**src/rtl/alu_serial_pkg.sv**
```systemverilog
// Shared definitions for the bit-serial ALU sequencer:
// slice opcodes, FSM state encodings, flag indices, opcode helpers.
package alu_serial_pkg;

    localparam logic [3:0] OP_ADD   = 4'b0000;
    localparam logic [3:0] OP_SUB   = 4'b0001;
    localparam logic [3:0] OP_AND   = 4'b0010;
    localparam logic [3:0] OP_OR    = 4'b0011;
    localparam logic [3:0] OP_XOR   = 4'b0100;
    localparam logic [3:0] OP_NOR   = 4'b0101;
    localparam logic [3:0] OP_NAND  = 4'b0110;
    localparam logic [3:0] OP_XNOR  = 4'b0111;
    localparam logic [3:0] OP_PASSA = 4'b1000;
    localparam logic [3:0] OP_PASSB = 4'b1001;
    localparam logic [3:0] OP_CMP   = 4'b1011;
    localparam logic [3:0] OP_CMPB  = 4'b1100;

    typedef logic [1:0] state_t;
    localparam state_t ST_IDLE = 2'd0;
    localparam state_t ST_RUN  = 2'd1;
    localparam state_t ST_DONE = 2'd2;

    localparam int FLAG_N = 3;
    localparam int FLAG_Z = 2;
    localparam int FLAG_C = 1;
    localparam int FLAG_V = 0;

    // B-inverting ops need carry-in 1 on bit 0 (two's complement).
    function automatic logic inverts_b(input logic [3:0] op);
        return (op == OP_SUB) || (op == OP_CMP) || (op == OP_CMPB);
    endfunction

    function automatic logic is_cmp(input logic [3:0] op);
        return (op == OP_CMP) || (op == OP_CMPB);
    endfunction

    function automatic logic has_ovf(input logic [3:0] op);
        return (op == OP_ADD) || (op == OP_SUB);
    endfunction

endpackage

```
**src/rtl/alu_serial_shreg.sv**
```systemverilog
// WIDTH-bit shift register: parallel load, shift right, serial in at MSB.
// Ports: clk, rst_n, load/load_data, shift/serial_in, data (current word).
module alu_serial_shreg
    import alu_serial_pkg::*;
#(
    parameter int WIDTH = 8
) (
    input  logic             clk,
    input  logic             rst_n,
    input  logic             load,
    input  logic [WIDTH-1:0] load_data,
    input  logic             shift,
    input  logic             serial_in,
    output logic [WIDTH-1:0] data
);

    always_ff @(posedge clk or negedge rst_n) begin
        if (!rst_n) begin
            data <= '0;
        end else if (load) begin
            data <= load_data;
        end else if (shift) begin
            data <= {serial_in, data[WIDTH-1:1]};
        end
    end

endmodule

```
**src/rtl/alu_serial_seq.sv**
```systemverilog
// Bit-serial sequencer around an external 1-bit ALU slice, LSB first.
// Ports: in_* request handshake, slice_* slice link, out_* result handshake.
// Option ALU_SERIAL_FLAGS_EN adds the registered out_flags {N,Z,C,V} port.
module alu_serial_seq
    import alu_serial_pkg::*;
#(
    parameter int WIDTH = 8
) (
    input  logic             clk,
    input  logic             rst_n,
    input  logic             in_valid,
    output logic             in_ready,
    input  logic [3:0]       in_opcode,
    input  logic [WIDTH-1:0] in_a,
    input  logic [WIDTH-1:0] in_b,
    output logic [3:0]       slice_opcode,
    output logic             slice_a,
    output logic             slice_b,
    output logic             slice_cin,
    input  logic             slice_result,
    input  logic             slice_cout,
    output logic             out_valid,
    input  logic             out_ready,
    output logic [WIDTH-1:0] out_result
`ifdef ALU_SERIAL_FLAGS_EN
    ,
    output logic [3:0]       out_flags
`endif
);

    localparam int CW = $clog2(WIDTH);

    state_t         state;
    logic [CW-1:0]  cnt;
    logic           carry;
    logic [3:0]     op_q;
    logic [WIDTH-1:0] a_q;
    logic [WIDTH-1:0] b_q;
    logic [WIDTH-1:0] res_q;

    logic idle;
    logic run;
    logic done;
    logic accept;
    logic last;

    assign idle   = (state == ST_IDLE);
    assign run    = (state == ST_RUN);
    assign done   = (state == ST_DONE);
    assign in_ready = idle | (done & out_ready);
    assign accept = in_valid & in_ready;
    assign last   = run && (cnt == CW'(WIDTH - 1));

    always_ff @(posedge clk or negedge rst_n) begin
        if (!rst_n) begin
            state <= ST_IDLE;
        end else begin
            unique case (1'b1)
                idle: if (accept) state <= ST_RUN;
                run:  if (last) state <= ST_DONE;
                done: begin
                    if (out_ready)
                        state <= in_valid ? ST_RUN : ST_IDLE;
                end
                default: state <= ST_IDLE;
            endcase
        end
    end

    always_ff @(posedge clk or negedge rst_n) begin
        if (!rst_n) begin
            cnt   <= '0;
            carry <= 1'b0;
            op_q  <= '0;
        end else if (accept) begin
            cnt   <= '0;
            carry <= inverts_b(in_opcode);
            op_q  <= in_opcode;
        end else if (run) begin
            cnt   <= cnt + 1'b1;
            carry <= slice_cout;
        end
    end

    alu_serial_shreg #(.WIDTH(WIDTH)) u_a (
        .clk       (clk),
        .rst_n     (rst_n),
        .load      (accept),
        .load_data (in_a),
        .shift     (run),
        .serial_in (1'b0),
        .data      (a_q)
    );

    alu_serial_shreg #(.WIDTH(WIDTH)) u_b (
        .clk       (clk),
        .rst_n     (rst_n),
        .load      (accept),
        .load_data (in_b),
        .shift     (run),
        .serial_in (1'b0),
        .data      (b_q)
    );

    // Result bits enter at the MSB; after WIDTH shifts bit 0 sits at the LSB.
    alu_serial_shreg #(.WIDTH(WIDTH)) u_res (
        .clk       (clk),
        .rst_n     (rst_n),
        .load      (accept),
        .load_data ('0),
        .shift     (run),
        .serial_in (slice_result),
        .data      (res_q)
    );

    // Only bit 0 of the operand registers feeds the slice.
    logic unused_bits;
    assign unused_bits = ^{a_q[WIDTH-1:1], b_q[WIDTH-1:1]};

    assign slice_opcode = run ? op_q : 4'b0000;
    assign slice_a      = run & a_q[0];
    assign slice_b      = run & b_q[0];
    assign slice_cin    = run & carry;

    assign out_valid  = done;
    assign out_result = res_q;

`ifdef ALU_SERIAL_FLAGS_EN
    logic       zacc;
    logic       zbit;
    logic [3:0] flags_q;

    // Compares report equality of operands, everything else a zero result.
    assign zbit = is_cmp(op_q) ? (slice_a == slice_b) : ~slice_result;

    always_ff @(posedge clk or negedge rst_n) begin
        if (!rst_n) begin
            zacc    <= 1'b0;
            flags_q <= '0;
        end else begin
            if (accept) begin
                zacc <= 1'b1;
            end else if (run) begin
                zacc <= zacc & zbit;
            end
            if (last) begin
                flags_q[FLAG_N] <= slice_result;
                flags_q[FLAG_Z] <= zacc & zbit;
                flags_q[FLAG_C] <= slice_cout;
                flags_q[FLAG_V] <= has_ovf(op_q) & (slice_cin ^ slice_cout);
            end
        end
    end

    assign out_flags = flags_q;
`endif

endmodule

```
**config.mk**
```make
export PLATFORM = ihp-sg13g2
export DESIGN_NAME = alu_serial_seq
export DESIGN_NICKNAME = d
export VERILOG_FILES = /design/src/rtl/alu_serial_pkg.sv /design/src/rtl/alu_serial_shreg.sv /design/src/rtl/alu_serial_seq.sv
export SDC_FILE = /design/constraint.sdc
export NUM_CORES = 1
export LEC_CHECK = 0
export BUFFER_PORTS_ARGS = -buffer_cell sg13g2_buf_1
export CAP_MARGIN = 10
export CORE_MARGIN = 25
export CORE_UTILIZATION = 54
export DETAILED_ROUTE_END_ITERATION = 7
export PLACE_DENSITY = 0.81
export SYNTH_ARGS = -nofsm -noshare
export SYNTH_HDL_FRONTEND = slang
export SYNTH_HIERARCHICAL = 1
export SYNTH_SLANG_ARGS = --single-unit
```
**constraint.sdc**
```tcl
create_clock -name clk -period 1.4 [get_ports clk]
set_input_delay 0.14 -clock clk [delete_from_list [all_inputs] [get_ports clk]]
set_output_delay 0.14 -clock clk [all_outputs]
set_load 0.01 [all_outputs]
```
==> results of run 1 <==
## critical path, delay by kind of cell (launching register included)
family	cells	cell delay, ps
buffers and inverters	3	350
and+or+nand+nor	2	260
DFF	1	260
## cells in the final DEF (no fill, tap or decap), types with 2 or more instances in the layout
cell and n:
nor2b_1 5, mux2_1 52, o21ai_1 3, buf_1 54, dfrbpq_1 34, a221oi_1 2, buf_4 9, and2_1 8
inv_1 7, a21oi_1 2, nor2_1 4, nand2b_1 3, tielo 10
## cell usage after synthesis, drive strengths merged
| master | n | share of area [%] |
|---|---|---|
| mux2 | 52 | 30 |
| dfrbpq | 34 | 52 |
| and2 | 8 | 2.3 |
| buf | 6 | 5.1 |
| nor2 | 5 | 1.3 |
| nor2b | 5 | 1.4 |
| nand2b | 4 | 1.3 |
| o21ai | 3 | 0.86 |
| a21oi | 2 | 0.57 |
| a221oi | 2 | 0.91 |
| inv | 2 | 0.40 |
| or2 | 2 | 0.63 |
| a21o | 1 | 0.40 |
| a22oi | 1 | 0.34 |
| nand2 | 1 | 0.23 |
| nand3 | 1 | 0.29 |
| nand3b | 1 | 0.40 |
| or3 | 1 | 0.40 |
| tielo | 1 | 0.23 |
| xnor2 | 1 | 0.46 |
| xor2 | 1 | 0.46 |
## power by group through the flow
stage | Combinational [mW] | Sequential (mW) | Clock [mW]
after global placement | 1.35 | 2.18 | 0
after detailed placement | 1.41 | 2.19 | 0
after floorplan | 1.23 | 2.16 | 0
after global routing | 1.53 | 2.23 | 0.527
final | 1.39 | 2.18 | 0.476
after CTS | 1.42 | 2.18 | 0.486
## cells by family (layout without fill, tap and decap cells)
group	after synthesis	after routing	share of synthesized area, %
buffers and inverters	8	72	5.53
and+or+nand+nor	28	28	8.21
AOI/OAI and AO/OA	9	9	3.08
muxes	52	52	29.7
xor gates and xnor gates	2	2	0.913
other	1	10	0.228
DFF	34	34	52.4
## final timing paths
kind / start / to
max in group asynchronous: rst_n / u_a/data[2]$_DFFE_PN0P_
min in group asynchronous: rst_n / u_res/data[7]$_DFFE_PN0P_
worst min-delay path: in_a[2] / u_a/data[2]$_DFFE_PN0P_
worst max register to register: state[0]$_DFFE_PN0P_ / u_res/data[4]$_DFFE_PN0P_
worst max-delay path: state[0]$_DFFE_PN0P_ / slice_opcode[3]
worst min register to register: op_q[0]$_DFFE_PN0P_ / op_q[0]$_DFFE_PN0P_
## final cells by class
class / count / share of cell area, %
clock buffers: 9 / 3.58
repair buffers: 55 / 11.0
inverters: 2 / 0.348
flip-flops and latches: 34 / 45.7
clock inverters: 6 / 0.896
multi-input cells: 91 / 36.5
tie cells: 10 / 1.99
## sequential cells by signal, summed over array words and instances (netlist names)
register,cells
carry,1
u_a/data,8
state,2
u_b/data,8
cnt,3
u_res/data,8
op_q,4
## per-stage QoR
| stage | power [mW] | area (sq um) | hold slack [ps] |
|---|---|---|---|
| finish | 4.04 | 3650 | 109 |
| detailed placement | 3.61 | 3480 | 308 |
| global route | 4.29 | 3650 | 90.7 |
| floorplan | 3.40 | 3250 | 237 |
| global placement | 3.53 | 3480 | 291 |
| CTS | 4.09 | 3650 | 102 |
## layer usage
metal,vias to the layer above,part of all wire [%]
Metal1,639,-
Metal2,532,55
Metal3,10,44
Metal4,0,0.82
Metal5,-,0
==> flow_summary.toml, run 1 <==
[setup_path]
critPathRequiredTime_ps = 1260
crit_top_cell = "buf_1"
end_kind = "output pin"
crit_path_top_delay_cell = "dfrbpq_1"
reg2reg_slack_ps = 180
crit_fanout = 8
startpoint_type = "register"
reg2regPathDepth = 5
crit_type = "reg2out"
cpPeakStageDelay_ps = 260
cp.arrival_ps = 1090
path_cells = "nand2b_1 > inv_2 > buf_1 > and2_1 > buf_1"

[clocking]
cts_hold_buffers = 0
ctsRootBufferMaster = "buf_4"
htree_levels = 3
cts_buffer_depth = 2
clk_pin_slew_ps = 40
clk-insertion-delay-late_ps = 220
post_cts.repair.setup_buffers = 0
cts_tree = "built"
ctsResizeCount = 0
cts.sinks = 34
numCtsBuffers = 9

[global_routing]
metal3_usage_pct = 7.74
top_usage_layer = "Metal2"
grt_pass1_vias = 1333
grt_pass1_wl_um = 8440
use_metal4_pct = 0
grt_usage_pct = 4.85
antenna_found_initial = 0
grt_start_max_net_pins = 9
metal2_usage_pct = 12.2
grt_overflow = 0

[finish]
regArea_sq_um = 1670
drive_above_1_share_pct = 6.76
multi_input_area_sq_um = 1330
final_cells = 207
nets = 229
nFillCells = 253
area_delta_synth_final_pct = 14.7
finish.utilization_pct = 67.0
antennaDiodeCount = 0

[power_and_ir_drop]
combPwrFrac_pct = 34.4
pwr-share-clk_pct = 11.8
powerDensity_nw_per_um2 = 1110
internal-power_mw = 3.10
switching_power_uw = 944
switching_share_pct = 23.3
vdd_drop_max_mv = 9.40
leakagePower_nw = 136
seq_power_share_pct = 53.9

[detailed_routing]
detail-route-antenna-nets = 0
routed_wl_um = 5360
first_pass_iters = 4
drt_iter0_drc = 53
dr_wl_metal4_um = 44
wl_metal3_um = 2380
drcViolationCount = 0
vias = 1181
wl_metal2_um = 2940
wl_per_cell_um = 25.9
via_per_inst = 5.71

[synth]
syn_inst = 134
yosysWarnings = 6
synth_cell_types = 26
synth-seq-area-share_pct = 52.4
syn-cell-area_sq_um = 3180
synth_area_per_cell_sq_um = 23.7
ys_seq_elements = 34

[timing]
setup-tns-final_ps = 0
fmaxAchievable_mhz = 816
finClkSkew_ps = 2.96
drv_fanout = 0
fin_crit_ps = 1230
fin_crit_sh_pct = 87.6
tightest_slew_ps = 238
rsz0062_at_grt = "false"
slew_violations = 0
relSlewSlack_pct = 90.5
finalSetupViolations = 0
timing.final.hold_violations = 0
setup_ws_ps = 174

[placed_design]
dp_slack_ps = 188
io_buffers = 42
dpl.hpwl_um = 4360
dp.cells = 192
gp_congestion = 0.546

[die]
initial_core_util_pct = 58.4
fp-row-count = 19
die_h_um = 127
dieArea_sq_um = 16100
io_pins = 43
core_area_sq_um = 5450
die_width_um = 127
n_tap_cell = 0

[min_path]
hold_path_class = "in2reg"
holdPathStages = 2

[status]
outcome = "completed"

[job]
drv_cap = 0
No activity file was read; power rests on OpenSTA's default activity.
==> run 2: changes to the inputs <==
--- a/config.mk
+++ b/config.mk
@@ -11,6 +11,7 @@
 export CORE_UTILIZATION = 54
 export DETAILED_ROUTE_END_ITERATION = 7
 export PLACE_DENSITY = 0.81
+export RECOVER_POWER = 100
 export SYNTH_ARGS = -nofsm -noshare
 export SYNTH_HDL_FRONTEND = slang
 export SYNTH_HIERARCHICAL = 1
==> run 2 against run 1 <==
Compared with the run above: maximum frequency shrank 3.2%; final area is 0.15% lower; non-clock buffer count did not move; first-iteration DRC count up 1.9%; final cell count is the same; largest cell class unchanged; hold slack better by 2.3 ps; sequential power is essentially flat; clock-buffer cell count stayed put; combinational power about the same; sequential share of layout area is 0.068 points higher; wire length about the same; clock skew hardly changed.
==> flow_summary.toml, run 2 (synthesized netlist as in run 1, its figures left out) <==
[status]
outcome = "completed"

[timing]
finalSetupViolations = 0
slew_violations = 0
drv_fanout = 0
rsz0062_at_grt = "false"
timing.final.hold_violations = 0
fmaxAchievable_mhz = 790
setup-tns-final_ps = 0
fin_crit_ps = 1270
fin_crit_sh_pct = 90.4
finClkSkew_ps = 2.97
relSlewSlack_pct = 87.3
tightest_slew_ps = 318

[detailed_routing]
drt_iter0_drc = 54
wl_per_cell_um = 25.9
drcViolationCount = 0
via_per_inst = 5.71
detail-route-antenna-nets = 0
first_pass_iters = 4
routed_wl_um = 5370
vias = 1183

[power_and_ir_drop]
powerDensity_nw_per_um2 = 1110
leakagePower_nw = 135
p_total_mw = 4.04
vdd_drop_max_mv = 9.41

[clocking]
clk-insertion-delay-late_ps = 220
cts_tree = "built"
ctsRootBufferMaster = "buf_4"
cts_hold_buffers = 0
clk_pin_slew_ps = 40
post_cts.repair.setup_buffers = 0
ctsResizeCount = 0
htree_levels = 3
cts.sinks = 34
cts_buffer_depth = 2
numCtsBuffers = 9

[global_routing]
grt_pass1_wl_um = 8440
grt_start_max_net_pins = 9
grt_usage_pct = 4.85
antenna_found_initial = 0
grt_overflow = 0
grt_pass1_vias = 1333

[finish]
area_delta_synth_final_pct = 14.5
antennaDiodeCount = 0
layout_commonest_cell = "buf_1"
top_regs = "u_a/data: 8 flops, u_b/data: 8 flops, u_res/data: 8 flops"
drive_above_1_share_pct = 5.80
nets = 229
mostFrequentLayoutCells = "55 x buf_1, 52 x mux2_1, 34 x dfrbpq_1"
nFillCells = 255

[setup_path]
end_kind = "register"
reg2reg_to = "u_res/data[4]$_DFFE_PN0P_"
cp-startpoint = "state[0]$_DFFE_PN0P_"
reg2regPathDepth = 4
cp.arrival_ps = 1360
crit_fanout = 8
r2r_start = "state[0]$_DFFE_PN0P_"
critPathRequiredTime_ps = 1500
reg2reg_slack_ps = 130
startpoint_type = "register"
cp-endpoint = "u_res/data[4]$_DFFE_PN0P_"
crit_type = "reg2reg"

[die]
die_width_um = 127
io_pins = 43
initial_core_util_pct = 58.4
fp-row-count = 19
dieArea_sq_um = 16100
die_h_um = 127
core_area_sq_um = 5450
n_tap_cell = 0

[job]
drv_cap = 0

[placed_design]
dpl.hpwl_um = 4360
io_buffers = 42
gp_congestion = 0.546

[min_path]
hold_path_class = "in2reg"
## run 2: cell count changes in the layout (fill, tap and decap cells not counted)
cell    delta
nor2_2     -1
buf_2      -1
nor2_1     +1
buf_1      +1
## run 2: cell type report
cell class	instances	area [sq um]	area share, %
repair buffers	55	399	11.0
flip-flops and latches	34	1670	45.7
multi-input cells	91	1330	36.5
clock inverters	6	32.7	0.897
inverters	2	12.7	0.349
tie cells	10	72.6	1.99
clock buffers	9	131	3.59
## run 2: where the power goes
part           switching (mW)  internal, mW
Clock                   0.228         0.248
Sequential              0.185          1.99
Combinational           0.530         0.859
Total                   0.943          3.10
## run 2: per-stage QoR
| step | cells | util, % | setup WS [ps] | instance area (sq um) | hold WS [ps] |
|---|---|---|---|---|---|
| final | 207 | 66.9 | 134 | 3640 | 111 |
| after detailed placement | 192 | 64.0 | 188 | 3480 | 308 |
| after CTS | 207 | 67.0 | 160 | 3650 | 102 |
| after global routing | 207 | 66.9 | 19.1 | 3640 | 90.7 |
| after floorplan | 143 | - | 391 | 3250 | 237 |
| after global placement | 192 | 64.0 | 277 | 3480 | 291 |
## run 2: worst min path at each step
| stage | slack [ps] | cells past startpoint | from | endpoint |
|---|---|---|---|---|
| final | 110 | 2 | in_a[2] | u_a/data[2]$_DFFE_PN0P_ |
| after detailed placement | 310 | 1 | op_q[0]$_DFFE_PN0P_ | op_q[0]$_DFFE_PN0P_ |
| after floorplan | 240 | 0 | rst_n | carry$_DFFE_PN0P_ |
| after global routing | 90 | 2 | in_b[5] | u_b/data[5]$_DFFE_PN0P_ |
| after global placement | 290 | 2 | carry$_DFFE_PN0P_ | carry$_DFFE_PN0P_ |
| after CTS | 100 | 2 | in_a[2] | u_a/data[2]$_DFFE_PN0P_ |
## run 2: critical path, cell delays in order (launching register included)
cell and delay [ps]:
dfrbpq_1 240, nand2b_2 140, nor2_1 260, buf_1 290, mux2_1 220
## run 2: per-layer routing
layer   GRT usage, %  routed length [um]  part of all wire (%)  vias up
Metal3          7.74                2390                    45        8
Metal1             -                   -                     -      639
Metal2          12.2                2920                    54      536
Metal4             0                  59                   1.1        0
Metal5             0                   0                     0        -
==> run 3: changes to the inputs <==
--- a/config.mk
+++ b/config.mk
@@ -8,11 +8,10 @@
 export BUFFER_PORTS_ARGS = -buffer_cell sg13g2_buf_1
 export CAP_MARGIN = 10
 export CORE_MARGIN = 25
-export CORE_UTILIZATION = 54
+export CORE_UTILIZATION = 25
+export CTS_BUF_LIST = sg13g2_buf_4 sg13g2_buf_8 sg13g2_buf_16
 export DETAILED_ROUTE_END_ITERATION = 7
-export PLACE_DENSITY = 0.81
 export RECOVER_POWER = 100
 export SYNTH_ARGS = -nofsm -noshare
 export SYNTH_HDL_FRONTEND = slang
-export SYNTH_HIERARCHICAL = 1
 export SYNTH_SLANG_ARGS = --single-unit
==> run 3 against run 2 <==
Compared with the run above: total power down 9.1%; final area down 2.8%; critical path depth up 1; sequential cell count unchanged; synthesized area down 1.8%; non-clock buffer count up 5; clock skew about the same; global-route usage down 1.6 points; die area up 63%; final cell count up 6.8%; largest power group unchanged; highest routed layer unchanged.
==> flow_summary.toml, run 3 <==
[clocking]
clk_pin_slew_ps = 40
clk-insertion-delay-late_ps = 220
numCtsBuffers = 9
cts.sinks = 34
post_cts.repair.setup_buffers = 0
cts_hold_buffers = 0
ctsRootBufferMaster = "buf_4"
cts_buffer_depth = 2
htree_levels = 3
cts_tree = "built"
ctsResizeCount = 0

[detailed_routing]
via_per_inst = 5.61
vias = 1240
drcViolationCount = 0
first_pass_iters = 4
routed_wl_um = 6250
wl_per_cell_um = 28.3
drt_iter0_drc = 55
detail-route-antenna-nets = 0

[synth]
synth.top_cell.area_share_pct = 53.3
synth_cell_types = 26
synth-seq-area-share_pct = 53.3
synth_common_cells = "34 x dfrbpq_1, 25 x mux2_1, 20 x nand2_1"
syn-cell-area_sq_um = 3120
synth_area_per_cell_sq_um = 20.1
synth_ff_type = "dfrbpq_1"
yosysWarnings = 1
ys_seq_elements = 34
ys_top_cells_by_area = "dfrbpq_1 53%, mux2_1 15%, nand2_1 4.6%"
syn-num-nets = 181
yosysMostFrequentCell = "dfrbpq_1"
synth_top_area_cell = "dfrbpq_1"
syn_inst = 155

[die]
initial_core_util_pct = 25.7
dieArea_sq_um = 26200
io_pins = 43
n_tap_cell = 0
die_h_um = 162
die_width_um = 162
core_area_sq_um = 12200
fp-row-count = 29

[timing]
drv_fanout = 0
timing.final.hold_violations = 0
relSlewSlack_pct = 87.1
tightest_slew_ps = 324
fin_crit_ps = 1230
setup-tns-final_ps = 0
fin_crit_sh_pct = 88.0
slew_violations = 0
fmaxAchievable_mhz = 812
finClkSkew_ps = 3.11
rsz0062_at_grt = "false"
finalSetupViolations = 0

[setup_path]
crit_fanout = 7
reg2regPathDepth = 5
crit_type = "reg2reg"
critPathRequiredTime_ps = 1500
reg2reg_to = "u_b.data[2]$_DFFE_PN0P_"
end_kind = "register"
reg2reg_slack_ps = 170
cp.arrival_ps = 1340
startpoint_type = "register"
r2r_start = "state[0]$_DFFE_PN0P_"

[global_routing]
use_metal4_pct = 0
grt_usage_pct = 3.30
antenna_found_initial = 0
grt_pass1_wl_um = 9270
grt_pass1_vias = 1367
grt_overflow = 0
top_usage_layer = "Metal2"
grt_start_max_net_pins = 9
metal2_usage_pct = 7.74
metal3_usage_pct = 5.67

[finish]
regArea_sq_um = 1670
nets = 243
multi_input_area_sq_um = 1250
antennaDiodeCount = 0
drive_above_1_share_pct = 6.33
area_delta_synth_final_pct = 13.3
mostFrequentLayoutCells = "60 x buf_1, 34 x dfrbpq_1, 25 x mux2_1"
fin_area_sq_um = 3540
layout_commonest_cell = "buf_1"
top_regs = "u_a.data: 8 flops, u_b.data: 8 flops, u_res.data: 8 flops"
nFillCells = 829

[placed_design]
gp_congestion = 0.491
io_buffers = 42
dpl.hpwl_um = 5010
place_area_sq_um = 3380

[min_path]
min_from = "slice_result"
hold_path_end = "u_res.data[7]$_DFFE_PN0P_"
hold_path_class = "in2reg"
holdPathStages = 3

[power_and_ir_drop]
leakagePower_nw = 550
combPwrFrac_pct = 30.7
switching_share_pct = 24.6
powerDensity_nw_per_um2 = 1040
seq_power_share_pct = 56.1
vdd_drop_max_mv = 7.47
internal-power_mw = 2.77
switching_power_uw = 904
pwr-share-clk_pct = 13.3

[status]
outcome = "completed"

[job]
drv_cap = 0
## run 3: cell types whose count changed after synthesis, sizes merged, moves of 2 or more
cell    previous run  this run
nor2               5         8
mux2              52        28
nand2              1        21
or3                1         3
a221oi             2         4
buf                6         9
and3               0         3
o21ai              3         6
a21oi              2        10
inv                2         4
## run 3: stage by stage
step	power, mW	utilization (%)	hold WS [ps]	setup WS (ps)	cells
2_1_floorplan	3.00	-	237	469	155
3_3_place_gp	3.21	27.8	286	325	206
3_5_place_dp	3.24	27.8	291	298	206
4_1_cts	3.73	29.2	76.6	199	221
5_1_grt	3.90	29.1	66.3	65.4	221
6_report	3.67	29.1	82.8	169	221
## run 3: logic make-up after synthesis
family / synth area share (%)
xor gates and xnor gates: 0.930
and+or+nand+nor: 16.1
muxes: 16.4
buffers and inverters: 6.33
DFF: 53.3
AOI/OAI and AO/OA: 6.86
## run 3: critical path, stage by stage (launching register included)
cell	delay (ps)
dfrbpq_1	220
buf_1	140
nor2b_1	260
nand2_2	150
buf_1	180
mux2_2	170
## run 3: metal layers
layer	part of all wire, %	wire length (um)
Metal5	0	0
Metal2	52	3230
Metal4	0.88	55
Metal3	47	2970
## run 3: layout make-up
cell class | count | area share [%]
inverters | 4 | 0.615
clock buffers | 9 | 3.69
multi-input cells | 108 | 35.4
clock inverters | 6 | 0.923
flip-flops and latches | 34 | 47.1
repair buffers | 60 | 12.3
## run 3: how the worst max path moves through the flow
stage                               startpoint                   endpoint  slack, ps  cells past startpoint
after floorplan           state[0]$_DFFE_PN0P_    u_a.data[4]$_DFFE_PN0P_        470                      5
after global placement    state[0]$_DFFE_PN0P_  u_res.data[1]$_DFFE_PN0P_        320                      5
after detailed placement  state[0]$_DFFE_PN0P_  u_res.data[6]$_DFFE_PN0P_        300                      5
after CTS                 state[0]$_DFFE_PN0P_            slice_opcode[3]        200                      4
after global routing      state[0]$_DFFE_PN0P_    u_a.data[7]$_DFFE_PN0P_         70                      5
final                     state[0]$_DFFE_PN0P_    u_b.data[2]$_DFFE_PN0P_        170                      5
## run 3: power by group through the flow
stage / clock network, mW / registers (mW) / logic, mW
after global routing: 0.542 / 2.10 / 1.26
final: 0.487 / 2.06 / 1.13
after detailed placement: 0 / 2.08 / 1.16
after CTS: 0.498 / 2.07 / 1.17
after floorplan: 0 / 2.06 / 0.943
after global placement: 0 / 2.07 / 1.14
